[src/rtl/pulse_meter_if.sv]
// pulse_meter bus: sampled amplitude in, pulse measurement results out.
// master drives sig and observes results; slave is the meter.
interface pulse_meter_if #(
  parameter int W_CNT = 16
);
  logic [2:0]       sig;
  logic [W_CNT-1:0] width;
  logic [W_CNT-1:0] period;
  logic [2:0]       level;
  logic             level_err;
  logic             meas_valid;
  logic             timeout;

  modport master (
    output sig,
    input  width, period, level,
    input  level_err, meas_valid, timeout
  );

  modport slave (
    input  sig,
    output width, period, level,
    output level_err, meas_valid, timeout
  );
endinterface

[src/rtl/pulse_meter.sv]
// pulse_meter: measures width/period/level of a 3-bit pulse stream.
// Optional PULSE_METER_SYNC_EN adds a 2-flop input synchronizer.
module pulse_meter #(
  parameter int W_CNT   = 16,
  parameter int TIMEOUT = 1000
) (
  input  logic          clk,
  input  logic          rst,
  pulse_meter_if.slave  bus
);
  typedef enum logic [1:0] {
    IDLE,
    HIGH,
    LOW
  } state_t;

  localparam logic [W_CNT-1:0] C_TMO = W_CNT'(TIMEOUT);
  localparam logic [W_CNT-1:0] C_MAX = '1;
  localparam logic [W_CNT-1:0] C_ONE = W_CNT'(1);

  state_t           r_state;
  logic [2:0]       r_prev;
  logic [W_CNT-1:0] r_w;
  logic [W_CNT-1:0] r_p;
  logic [W_CNT-1:0] r_idle;
  logic [2:0]       r_lvl0;
  logic             r_err;
  logic [W_CNT-1:0] r_width;
  logic [W_CNT-1:0] r_period;
  logic [2:0]       r_level;
  logic             r_level_err;
  logic             r_valid;
  logic             r_timeout;

  logic [2:0]       w_sig;
  logic             w_rise;
  logic             w_fall;
  logic [W_CNT-1:0] w_p_nxt;
  logic [W_CNT-1:0] w_w_nxt;
  logic [W_CNT-1:0] w_i_nxt;
  logic             w_tmo;

`ifdef PULSE_METER_SYNC_EN
  logic [2:0] r_s1;
  logic [2:0] r_s2;

  always_ff @(posedge clk) begin
    if (rst) begin
      r_s1 <= '0;
      r_s2 <= '0;
    end else begin
      r_s1 <= bus.sig;
      r_s2 <= r_s1;
    end
  end

  assign w_sig = r_s2;
`else
  assign w_sig = bus.sig;
`endif

  assign w_rise  = (r_prev == '0) && (w_sig != '0);
  assign w_fall  = (r_prev != '0) && (w_sig == '0);
  assign w_p_nxt = (r_p == C_MAX) ? r_p : r_p + C_ONE;
  assign w_w_nxt = (r_w == C_MAX) ? r_w : r_w + C_ONE;
  assign w_i_nxt = (r_idle == C_MAX) ? r_idle : r_idle + C_ONE;
  assign w_tmo   = (w_p_nxt == C_TMO);

  always_ff @(posedge clk) begin
    if (rst) begin
      r_state     <= IDLE;
      r_prev      <= '0;
      r_w         <= '0;
      r_p         <= '0;
      r_idle      <= '0;
      r_lvl0      <= '0;
      r_err       <= 1'b0;
      r_width     <= '0;
      r_period    <= '0;
      r_level     <= '0;
      r_level_err <= 1'b0;
      r_valid     <= 1'b0;
      r_timeout   <= 1'b0;
    end else begin
      r_prev  <= w_sig;
      r_valid <= 1'b0;
      unique case (r_state)
        IDLE: begin
          if (w_rise) begin
            r_state   <= HIGH;
            r_p       <= C_ONE;
            r_w       <= C_ONE;
            r_lvl0    <= w_sig;
            r_err     <= 1'b0;
            r_timeout <= 1'b0;
            r_idle    <= '0;
          end else if (!r_timeout) begin
            r_idle <= w_i_nxt;
            if (w_i_nxt == C_TMO) r_timeout <= 1'b1;
          end
        end
        HIGH: begin
          if (w_tmo) begin
            r_state   <= IDLE;
            r_timeout <= 1'b1;
            r_idle    <= '0;
          end else begin
            r_p <= w_p_nxt;
            if (w_sig != '0) begin
              r_w <= w_w_nxt;
              if (w_sig != r_lvl0) r_err <= 1'b1;
            end
            if (w_fall) r_state <= LOW;
          end
        end
        LOW: begin
          if (w_rise) begin
            // publish and restart on the same edge
            r_period    <= r_p;
            r_width     <= r_w;
            r_level     <= r_lvl0;
            r_level_err <= r_err;
            r_valid     <= 1'b1;
            r_state     <= HIGH;
            r_p         <= C_ONE;
            r_w         <= C_ONE;
            r_lvl0      <= w_sig;
            r_err       <= 1'b0;
            r_timeout   <= 1'b0;
          end else if (w_tmo) begin
            r_state   <= IDLE;
            r_timeout <= 1'b1;
            r_idle    <= '0;
          end else begin
            r_p <= w_p_nxt;
          end
        end
        default: r_state <= IDLE;
      endcase
    end
  end

  assign bus.width      = r_width;
  assign bus.period     = r_period;
  assign bus.level      = r_level;
  assign bus.level_err  = r_level_err;
  assign bus.meas_valid = r_valid;
  assign bus.timeout    = r_timeout;
endmodule

[src/flat_wrapper.sv]
// flat-port wrapper written by rule: the top's interface ports become plain ports
module pulse_meter_flat 
#(
  parameter int W_CNT   = 16,
  parameter int TIMEOUT = 1000
)
  (clk, rst, bus_sig, bus_width, bus_period, bus_level, bus_level_err, bus_meas_valid, bus_timeout);
  pulse_meter_if #(.W_CNT(W_CNT)) bus_i ();
  input  logic clk;
  input  logic rst;
  input wire logic [$bits(bus_i.sig)-1:0] bus_sig;
  output wire logic [$bits(bus_i.width)-1:0] bus_width;
  output wire logic [$bits(bus_i.period)-1:0] bus_period;
  output wire logic [$bits(bus_i.level)-1:0] bus_level;
  output wire logic [$bits(bus_i.level_err)-1:0] bus_level_err;
  output wire logic [$bits(bus_i.meas_valid)-1:0] bus_meas_valid;
  output wire logic [$bits(bus_i.timeout)-1:0] bus_timeout;
  assign bus_i.sig = bus_sig;
  assign bus_width = bus_i.width;
  assign bus_period = bus_i.period;
  assign bus_level = bus_i.level;
  assign bus_level_err = bus_i.level_err;
  assign bus_meas_valid = bus_i.meas_valid;
  assign bus_timeout = bus_i.timeout;
  pulse_meter #(.W_CNT(W_CNT), .TIMEOUT(TIMEOUT)) u_core (.clk(clk), .rst(rst), .bus(bus_i));
endmodule
[config.mk]
export PLATFORM = asap7
export DESIGN_NAME = pulse_meter_flat
export DESIGN_NICKNAME = d
export VERILOG_FILES = /design/src/rtl/pulse_meter_if.sv /design/src/rtl/pulse_meter.sv /design/src/flat_wrapper.sv
export SDC_FILE = /design/constraint.sdc
export NUM_CORES = 1
export LEC_CHECK = 0
export BUFFER_PORTS_ARGS = -buffer_cell BUFx2_ASAP7_75t_R
export CORE_UTILIZATION = 45
export CORNER = WC
export DETAILED_ROUTE_END_ITERATION = 7
export GPL_TIMING_DRIVEN = 0
export PLACE_DENSITY_LB_ADDON = 0.3
export SKIP_LAST_GASP = 1
export SLEW_MARGIN = 30
export SYNTH_ARGS = -nofsm -noshare
export SYNTH_HDL_FRONTEND = slang
export SYNTH_SLANG_ARGS = --single-unit
[constraint.sdc]
# times in ps, capacitances in fF
create_clock -name clk -period 690 [get_ports clk]
set_clock_uncertainty 10 [all_clocks]
set_input_delay 69 -clock clk [delete_from_list [all_inputs] [get_ports clk]]
set_output_delay 69 -clock clk [all_outputs]
set_load 5 [all_outputs]
==> metrics.csv, run 1 <==
metric;value;unit
path_max_fanout;6;
io_pins;43;
gp_congestion;0.591;
post-place-ws;-14.4;ps
hold_viol;0;
whs;22.5;ps
die_area;240;sq um
wl_per_cell;2.06;microns
synth_most_common_cell;DFFHQNx1;
max_stage_delay;118;ps
hold_path_class;input port to flip-flop;
coreArea;178;sq um
finalPower;250;uW
wl;1.78;mm
numCtsBuffers;9;
floorplan.initialDensity;46.0;%
path_buf_inv;4;
cpLargestDelayFamily;simple AND/OR/NAND/NOR gates;
synthTopCellsByCount;DFFHQNx1 (95), INVx1 (90), BUFx2 (74);
num_vias;6313;
ys_seq_area_share;33.8;%
synth_top_area_cell;DFFHQNx1;
rows;49;
synth_fp_nets;688;
grt_max_degree;16;
clk_pin_slew;46;ps
ys_types;36;
worst_pin_slew;169;ps
ir_drop;1280;uV
port_buffers;42;
slew_viol_final;0;
finalCritPeriodShare;98.2;%
synth_top_area_share;33.8;%
vias_per_cell;7.34;
grt_pass1_wl;2.79;mm
stdcell_area;91.6;sq um
clockBufferDepth;2;
max_cap_viol_count;0;
synth_ff_type;DFFHQNx1;
syn_inst;683;
startpoint_type;flip-flop;
crit_type;flip-flop to flip-flop;
htreeDepth;3;
crit_arrival;766;ps
diodes;0;
worstSkewPairLatency;99;ps
p_per_area;2720;nW/um^2
dp_cells;823;
fin_nets;763;
final_antenna_net_count;0;
synth.avg_cell_area;0.120;sq um
period_minus_slack;678;ps
ys_async_sr_fraction;0;%
cts_tree;done;
grt_usage;8.88;%
synth_area_leaders;DFFHQNx1 (34%), BUFx2 (6.6%), OA211x2 (6.3%), NAND2x1 (5.8%), OR3x1 (4.9%);
placed_cell_area;87.8;sq um
final_cells;860;
status;finished, final reports clean;
cts.sinks;95;
slowest_stage;DFFHQNx1;
yosys_warnings;1;
ctsRootBufferMaster;BUFx4;
leakage;1.29;uW
worst_slack;12.2;ps
synth-seq-cells;95;
dpl.hpwl;1.27;mm
max-slew-margin-rel;47.2;%
clock.fmax;1480;MHz
drive_gt1_share;38.8;%
route.detailed.drc;0;
syn2layout_area_growth;11.9;%
syn_area;81.9;sq um
first_pass_iters;4;
first_iter_violations;160;
setup_violations;0;
cp.required;778;ps
worstSetupEndpointType;flip-flop;
grt_pass1_vias;5597;
overflow;0;
die_w;15.5;microns
path_cells;OR4x1 > OR5x1 > BUFx6f > OA211x2 > OA211x2 > AND5x2 > BUFx6f > BUFx2 > OR3x1 > AO32x1 > BUFx3;
die_y;15.5;microns
## sequential cells by signal (all words and copies together), names as in the netlist, 3 cells and up
signal,count
u_core.bus.level,3
u_core.bus.period,16
u_core.bus.width,16
u_core.r_idle,16
u_core.r_lvl0,3
u_core.r_p,16
u_core.r_prev,3
u_core.r_w,16
## path summary, 6_finish.rpt
kind | from | endpoint | slack (ps) | depth (start not counted)
setup / recovery | u_core.r_p[10] | u_core.r_w[7] | 12 | 11
hold / removal | bus_sig[0] | u_core.r_prev[0] | 23 | 3
setup reg to reg | u_core.r_p[10] | u_core.r_w[7] | 12 | 11
hold reg to reg | u_core.r_err | u_core.r_err | 73 | 1
## power breakdown
part           leakage [uW]  internal, uW  total [uW]  switching, uW
Combinational          1.02          17.0        38.8           20.7
Sequential            0.242           130         133           2.11
Clock                0.0310          33.3        78.0           44.7
Total                  1.29           181         250           67.5
## layer usage
layer	vias up	global-route usage (%)	wire length, microns
M7	-	0	0
M6	0	0	0
M5	0	2.01	34
M4	37	2.19	182
M3	391	17.3	834
M2	3417	21.6	722
M1	2468	-	-
## cells by family after synthesis
logic type      count (synthesis)  synth area share (%)
compound gates                170                  24.9
xor+xnor                        9                  1.76
buf+inv                       183                  13.8
flops                          95                  33.8
simple gates                  226                  25.8
## worst reg2reg max path: stages, from the launching register on
cell	delay, ps
DFFHQNx1	118
OR4x1	91
OR5x1	84
BUFx6f	35
OA211x2	48
OA211x2	58
AND5x2	51
BUFx6f	33
BUFx2	33
OR3x1	41
AO32x1	48
BUFx3	27
## area by class of cell
type | instances | area, sq um
Clock buffer | 11 | 1.43
Inverter | 90 | 3.94
Sequential cell | 95 | 27.7
Tap cell | 98 | 2.86
Multi-Input combinational cell | 405 | 43.1
Buffer | 92 | 7.26
Clock inverter | 4 | 0.335
Timing Repair Buffer | 65 | 5.00
Fill cell | 907 | 86.3
## placed cells by master (no fill, tap or decap), types with 3 or more instances in the layout
| master | count |
|---|---|
| AND2x2 | 23 |
| BUFx6f | 7 |
| OA211x2 | 44 |
| AOI21x1 | 14 |
| OR5x1 | 9 |
| XNOR2x2 | 4 |
| DFFHQNx1 | 95 |
| INVx3 | 3 |
| AND5x1 | 3 |
| AO32x1 | 16 |
| AOI211x1 | 5 |
| OR2x2 | 18 |
| BUFx3 | 21 |
| NAND2x1 | 54 |
| OAI21x1 | 15 |
| BUFx2 | 130 |
| OA31x2 | 3 |
| AO21x1 | 34 |
| OA21x2 | 20 |
| AOI221x1 | 10 |
| AND3x1 | 16 |
| XOR2x2 | 5 |
| OR4x1 | 24 |
| OR3x1 | 46 |
| INVx1 | 90 |
| BUFx4 | 9 |
| NOR2x1 | 22 |
| AND4x1 | 4 |
| AO221x1 | 3 |
## stage by stage
stage / TNS, ps / utilization [%]
2_1_floorplan: 0 / -
3_3_place_gp: -128 / 49.4
3_5_place_dp: -127 / 49.4
4_1_cts: 0 / 51.2
5_1_grt: -0.251 / 51.5
6_report: 0 / 51.5
## what timing repair did
item,in CTS,in global routing
hold endpoints to repair,3,0
setup buffers,10,9
resized for setup,4,3
gates cloned,1,0
setup endpoints to repair,10,13
hold buffers,3,0
pin swaps,0,2
Note: power is estimated with default switching activity, not from simulation.
==> run 2, diff against run 1 <==
- CORE_MARGIN: unset -> 0.5
- RECOVER_POWER: unset -> 100
==> metrics.csv, run 2 (synthesis gave the netlist of run 1 again) <==
metric;value;unit
clock.fmax;1480;MHz
p_per_area;2860;nW/um^2
die_w;14.5;microns
numCtsBuffers;9;
die_area;210;sq um
vias_per_cell;7.23;
crit_arrival;744;ps
leakage;1.29;uW
dpl.hpwl;1.26;mm
dr_wl_m3;833;microns
gp_congestion;0.601;
syn2layout_area_growth;12.4;%
rsz0062_at_grt;no;
path_max_fanout;10;
hold_depth;3;
setup_violations;0;
cts_tree;done;
r2r_setup_slack;16;ps
mostFrequentLayoutCells;BUFx2 (135), DFFHQNx1 (95), INVx1 (90), NAND2x1 (54), OR3x1 (46);
fin_nets;764;
reg2reg_depth;9;
num_vias;6234;
io_pins;43;
wl_per_cell;2.02;microns
final_antenna_net_count;0;
whs;21.7;ps
ir_drop;1270;uV
holdPathEnd;u_core.r_prev[0];
overflow;0;
post-place-ws;-16.8;ps
first_pass_iters;4;
route.detailed.drc;0;
first_iter_violations;180;
mostFrequentLayoutCell;BUFx2;
grt_pass1_vias;5617;
drive_gt1_share;39.0;%
multi_input_area;42.9;sq um
period_minus_slack;674;ps
htreeDepth;3;
slew_viol_final;0;
rows;49;
ctsRootBufferMaster;BUFx4;
port_buffers;42;
finalCritPeriodShare;97.6;%
r2r-start;u_core.r_w[0];
max_cap_viol_count;0;
setup_tns;0;ps
cp.required;761;ps
worst_slack;16.5;ps
clk_pin_slew;46;ps
maxUsedRoutingLayer;M5;
die_y;14.5;microns
route.m4.wl;167;microns
finalPower;263;uW
crit_type;flip-flop to flip-flop;
diodes;0;
clockBufferDepth;2;
grt_usage;10.3;%
final_cells;862;
wl_m2;720;microns
coreArea;178;sq um
status;finished, final reports clean;
worstSetupEndpointType;flip-flop;
max-slew-margin-rel;48.2;%
worstSkewPairLatency;100;ps
worst_pin_slew;166;ps
floorplan.initialDensity;46.0;%
hp-start;bus_sig[0];
startpoint_type;flip-flop;
cts.sinks;95;
hold_viol;0;
grt_pass1_wl;2.77;mm
r2r_end;u_core.r_w[12];
hold_path_class;input port to flip-flop;
dp_cells;823;
wl;1.75;mm
fill_cells;920;
regArea;27.7;sq um
grt_max_degree;17;
-- run 2: worst max-delay path: stages (launching register included) --
cell	delay, ps
DFFHQNx1	110
OR3x1	75
OR5x1	102
OR5x1	93
OR3x1	64
OAI21x1	46
BUFx3	56
OR3x1	32
AO32x1	37
BUFx3	26
-- run 2: repair_timing --
action | CTS | global route
gates cloned | 1 | 0
pin swaps | 1 | 2
gates resized for setup | 4 | 2
endpoints found under the setup margin | 10 | 19
hold buffers | 3 | 0
setup buffers | 11 | 9
hold endpoints to repair | 3 | 0
-- run 2: metrics by stage --
step	util (%)	area, sq um
global route	51.8	92.1
floorplan	-	81.9
detailed placement	49.4	87.8
finish	51.8	92.1
CTS	51.6	91.7
global placement	49.4	87.8
-- run 2: cell type report --
cell class                 count  area share (%)
clock buffer                  12            2.03
clock inverter                 4           0.618
tap                           98            3.10
sequential                    95            30.1
buffer                        92            7.84
multi-input combinational    405            46.6
inverter                      90            4.28
timing repair buffer          66            5.43
-- run 2: worst max path at each step --
stage / to / slack, ps / cells after the start / from
2_1_floorplan: u_core.r_w[9] / 19 / 12 / u_core.r_p[3]
3_3_place_gp: u_core.r_w[12] / -16 / 12 / u_core.r_p[3]
3_5_place_dp: u_core.r_w[12] / -17 / 12 / u_core.r_p[3]
4_1_cts: u_core.r_w[12] / 2 / 13 / u_core.r_p[1]
5_1_grt: u_core.r_w[12] / 5 / 12 / u_core.r_p[1]
6_report: u_core.r_w[12] / 16 / 9 / u_core.r_w[0]
-- run 2: where the power goes --
part | switching [uW] | total (uW) | internal, uW
Sequential | 2.07 | 133 | 130
Combinational | 20.7 | 38.8 | 17.1
Clock | 46.9 | 91.9 | 44.9
Total | 69.6 | 263 | 192
-- run 2: per-layer routing --
layer | up-vias | GRT usage (%)
M1 | 2470 | -
M2 | 3398 | 25.0
M3 | 339 | 20.2
M4 | 27 | 2.89
M5 | 0 | 1.73
M6 | 0 | 0
M7 | - | 0
==> run 3, diff against run 2 <==
- CORE_ASPECT_RATIO: unset -> 0.75
==> metrics.csv, run 3 (synthesis gave the netlist of run 1 again) <==
metric;value;unit
reg2reg_depth;9;
finalCritPeriodShare;98.4;%
post-place-ws;-19.5;ps
period_minus_slack;679;ps
fin_nets;763;
setup_violations;0;
grt_pass1_vias;5588;
drive_gt1_share;38.8;%
grt_usage;10.2;%
hp-start;bus_sig[1];
crit_type;flip-flop to flip-flop;
path_max_fanout;10;
grt_pass1_wl;2.77;mm
leakage;1.29;uW
p_per_area;2700;nW/um^2
cts.sinks;95;
first_pass_iters;4;
wl_per_cell;2.08;microns
gp_congestion;0.565;
die_area;210;sq um
crit_arrival;751;ps
die_w;16.6;microns
num_vias;6310;
hold_path_class;input port to flip-flop;
clockBufferDepth;2;
worstSkewPairLatency;101;ps
switching_share;29.8;%
numCtsBuffers;9;
status;finished, final reports clean;
dpl.hpwl;1.28;mm
fill_cells;948;
mostFrequentLayoutCells;BUFx2 (133), DFFHQNx1 (95), INVx1 (90), NAND2x1 (54), OR3x1 (46);
cp-startpoint;u_core.r_w[0];
first_iter_violations;136;
pwr-share-comb;15.9;%
vias_per_cell;7.43;
max-slew-margin-rel;47.2;%
finalPower;248;uW
rows;43;
die_y;12.7;microns
m2_usage;27.3;%
floorplan.initialDensity;45.5;%
io_pins;43;
clk_pin_slew;48;ps
p_sw;73.9;uW
ctsRootBufferMaster;BUFx4;
diodes;0;
cts_tree;done;
p_int;173;uW
coreArea;180;sq um
busiest_layer;M2;
route.detailed.drc;0;
use_m4;2.60;%
wl;1.77;mm
clock.fmax;1470;MHz
worst_slack;11.3;ps
seqPwrFrac;53.6;%
hold_depth;3;
max_cap_viol_count;0;
setup_tns;0;ps
cp.required;763;ps
syn2layout_area_growth;12.0;%
ir_drop;1140;uV
startpoint_type;flip-flop;
mostFrequentLayoutCell;BUFx2;
overflow;0;
worstSetupEndpointType;flip-flop;
use_m3;18.2;%
slew_viol_final;0;
clkPwrFrac;30.6;%
htreeDepth;3;
hold_viol;0;
grt_max_degree;19;
worst_pin_slew;169;ps
final_antenna_net_count;0;
r2r-start;u_core.r_w[0];
port_buffers;42;
[run 3: changes by cell type in the layout (fill, tap and decap cells not counted)]
| cell | before | now |
|---|---|---|
| INVx6 | 0 | 1 |
| INVx3 | 2 | 1 |
| CKINVDCx6p67 | 0 | 2 |
| BUFx6f | 6 | 9 |
| BUFx24 | 2 | 0 |
| BUFx2 | 135 | 133 |
| OR4x1 | 23 | 24 |
| BUFx3 | 18 | 15 |
| INVx5 | 1 | 2 |
| OR4x2 | 1 | 0 |
[run 3: through the flow]
stage | hold WS (ps) | instance area [sq um] | util [%] | instances
after floorplan | 69.5 | 81.9 | - | 683
after global placement | 72.2 | 87.5 | 48.6 | 811
after detailed placement | 73.7 | 87.5 | 48.6 | 811
after CTS | 14.4 | 91.4 | 50.8 | 843
after global routing | 10.3 | 91.7 | 51.0 | 849
final | 17.0 | 91.7 | 51.0 | 849
[run 3: repair_timing]
action                     CTS  global route
gates resized for setup      4             1
setup buffers               12             7
setup endpoints to repair   10            15
cloned                       1             0
hold buffers                 3             0
hold endpoints to repair     3             0
pin swaps                    2             4
[run 3: path summary, 6_finish.rpt]
| path | slack [ps] | endpoint |
|---|---|---|
| worst max-delay path | 11 | u_core.r_w[11] |
| worst min-delay path | 17 | u_core.r_prev[1] |
| worst max register to register | 11 | u_core.r_w[11] |
| worst min register to register | 73 | u_core.r_err |
[run 3: layout make-up]
type	instances	area [sq um]	area share (%)
Multi-Input combinational cell	405	42.9	46.8
Sequential cell	95	27.7	30.2
Buffer	92	7.22	7.87
Timing Repair Buffer	65	5.10	5.56
Inverter	90	3.94	4.29
Tap cell	86	2.51	2.73
Clock inverter	7	1.41	1.54
Clock buffer	9	0.919	1.00
[run 3: power by group through the flow]
| stage | Combinational (uW) | Sequential [uW] | Clock (uW) |
|---|---|---|---|
| floorplan | 31.4 | 138 | 0 |
| global placement | 36.7 | 138 | 0 |
| detailed placement | 37.0 | 138 | 0 |
| CTS | 38.5 | 133 | 76.2 |
| global route | 40.8 | 133 | 80.1 |
| finish | 39.3 | 133 | 75.7 |
[run 3: metal layers]
layer / wire length, microns / up-vias / part of all wire [%]
M3: 787 / 446 / 44
M7: 0 / - / 0
M4: 192 / 38 / 11
M2: 761 / 3357 / 43
M6: 0 / 0 / 0
M1: - / 2469 / -
M5: 29 / 0 / 1.6
[run 3: worst max-delay path, stage by stage, from the launching register on]
cell      delay (ps)
DFFHQNx1         112
OR3x1             76
OR5x1            100
OR5x1             93
OR3x1             65
OAI21x1           48
BUFx3             57
OR3x1             33
AO32x1            37
BUFx3             26
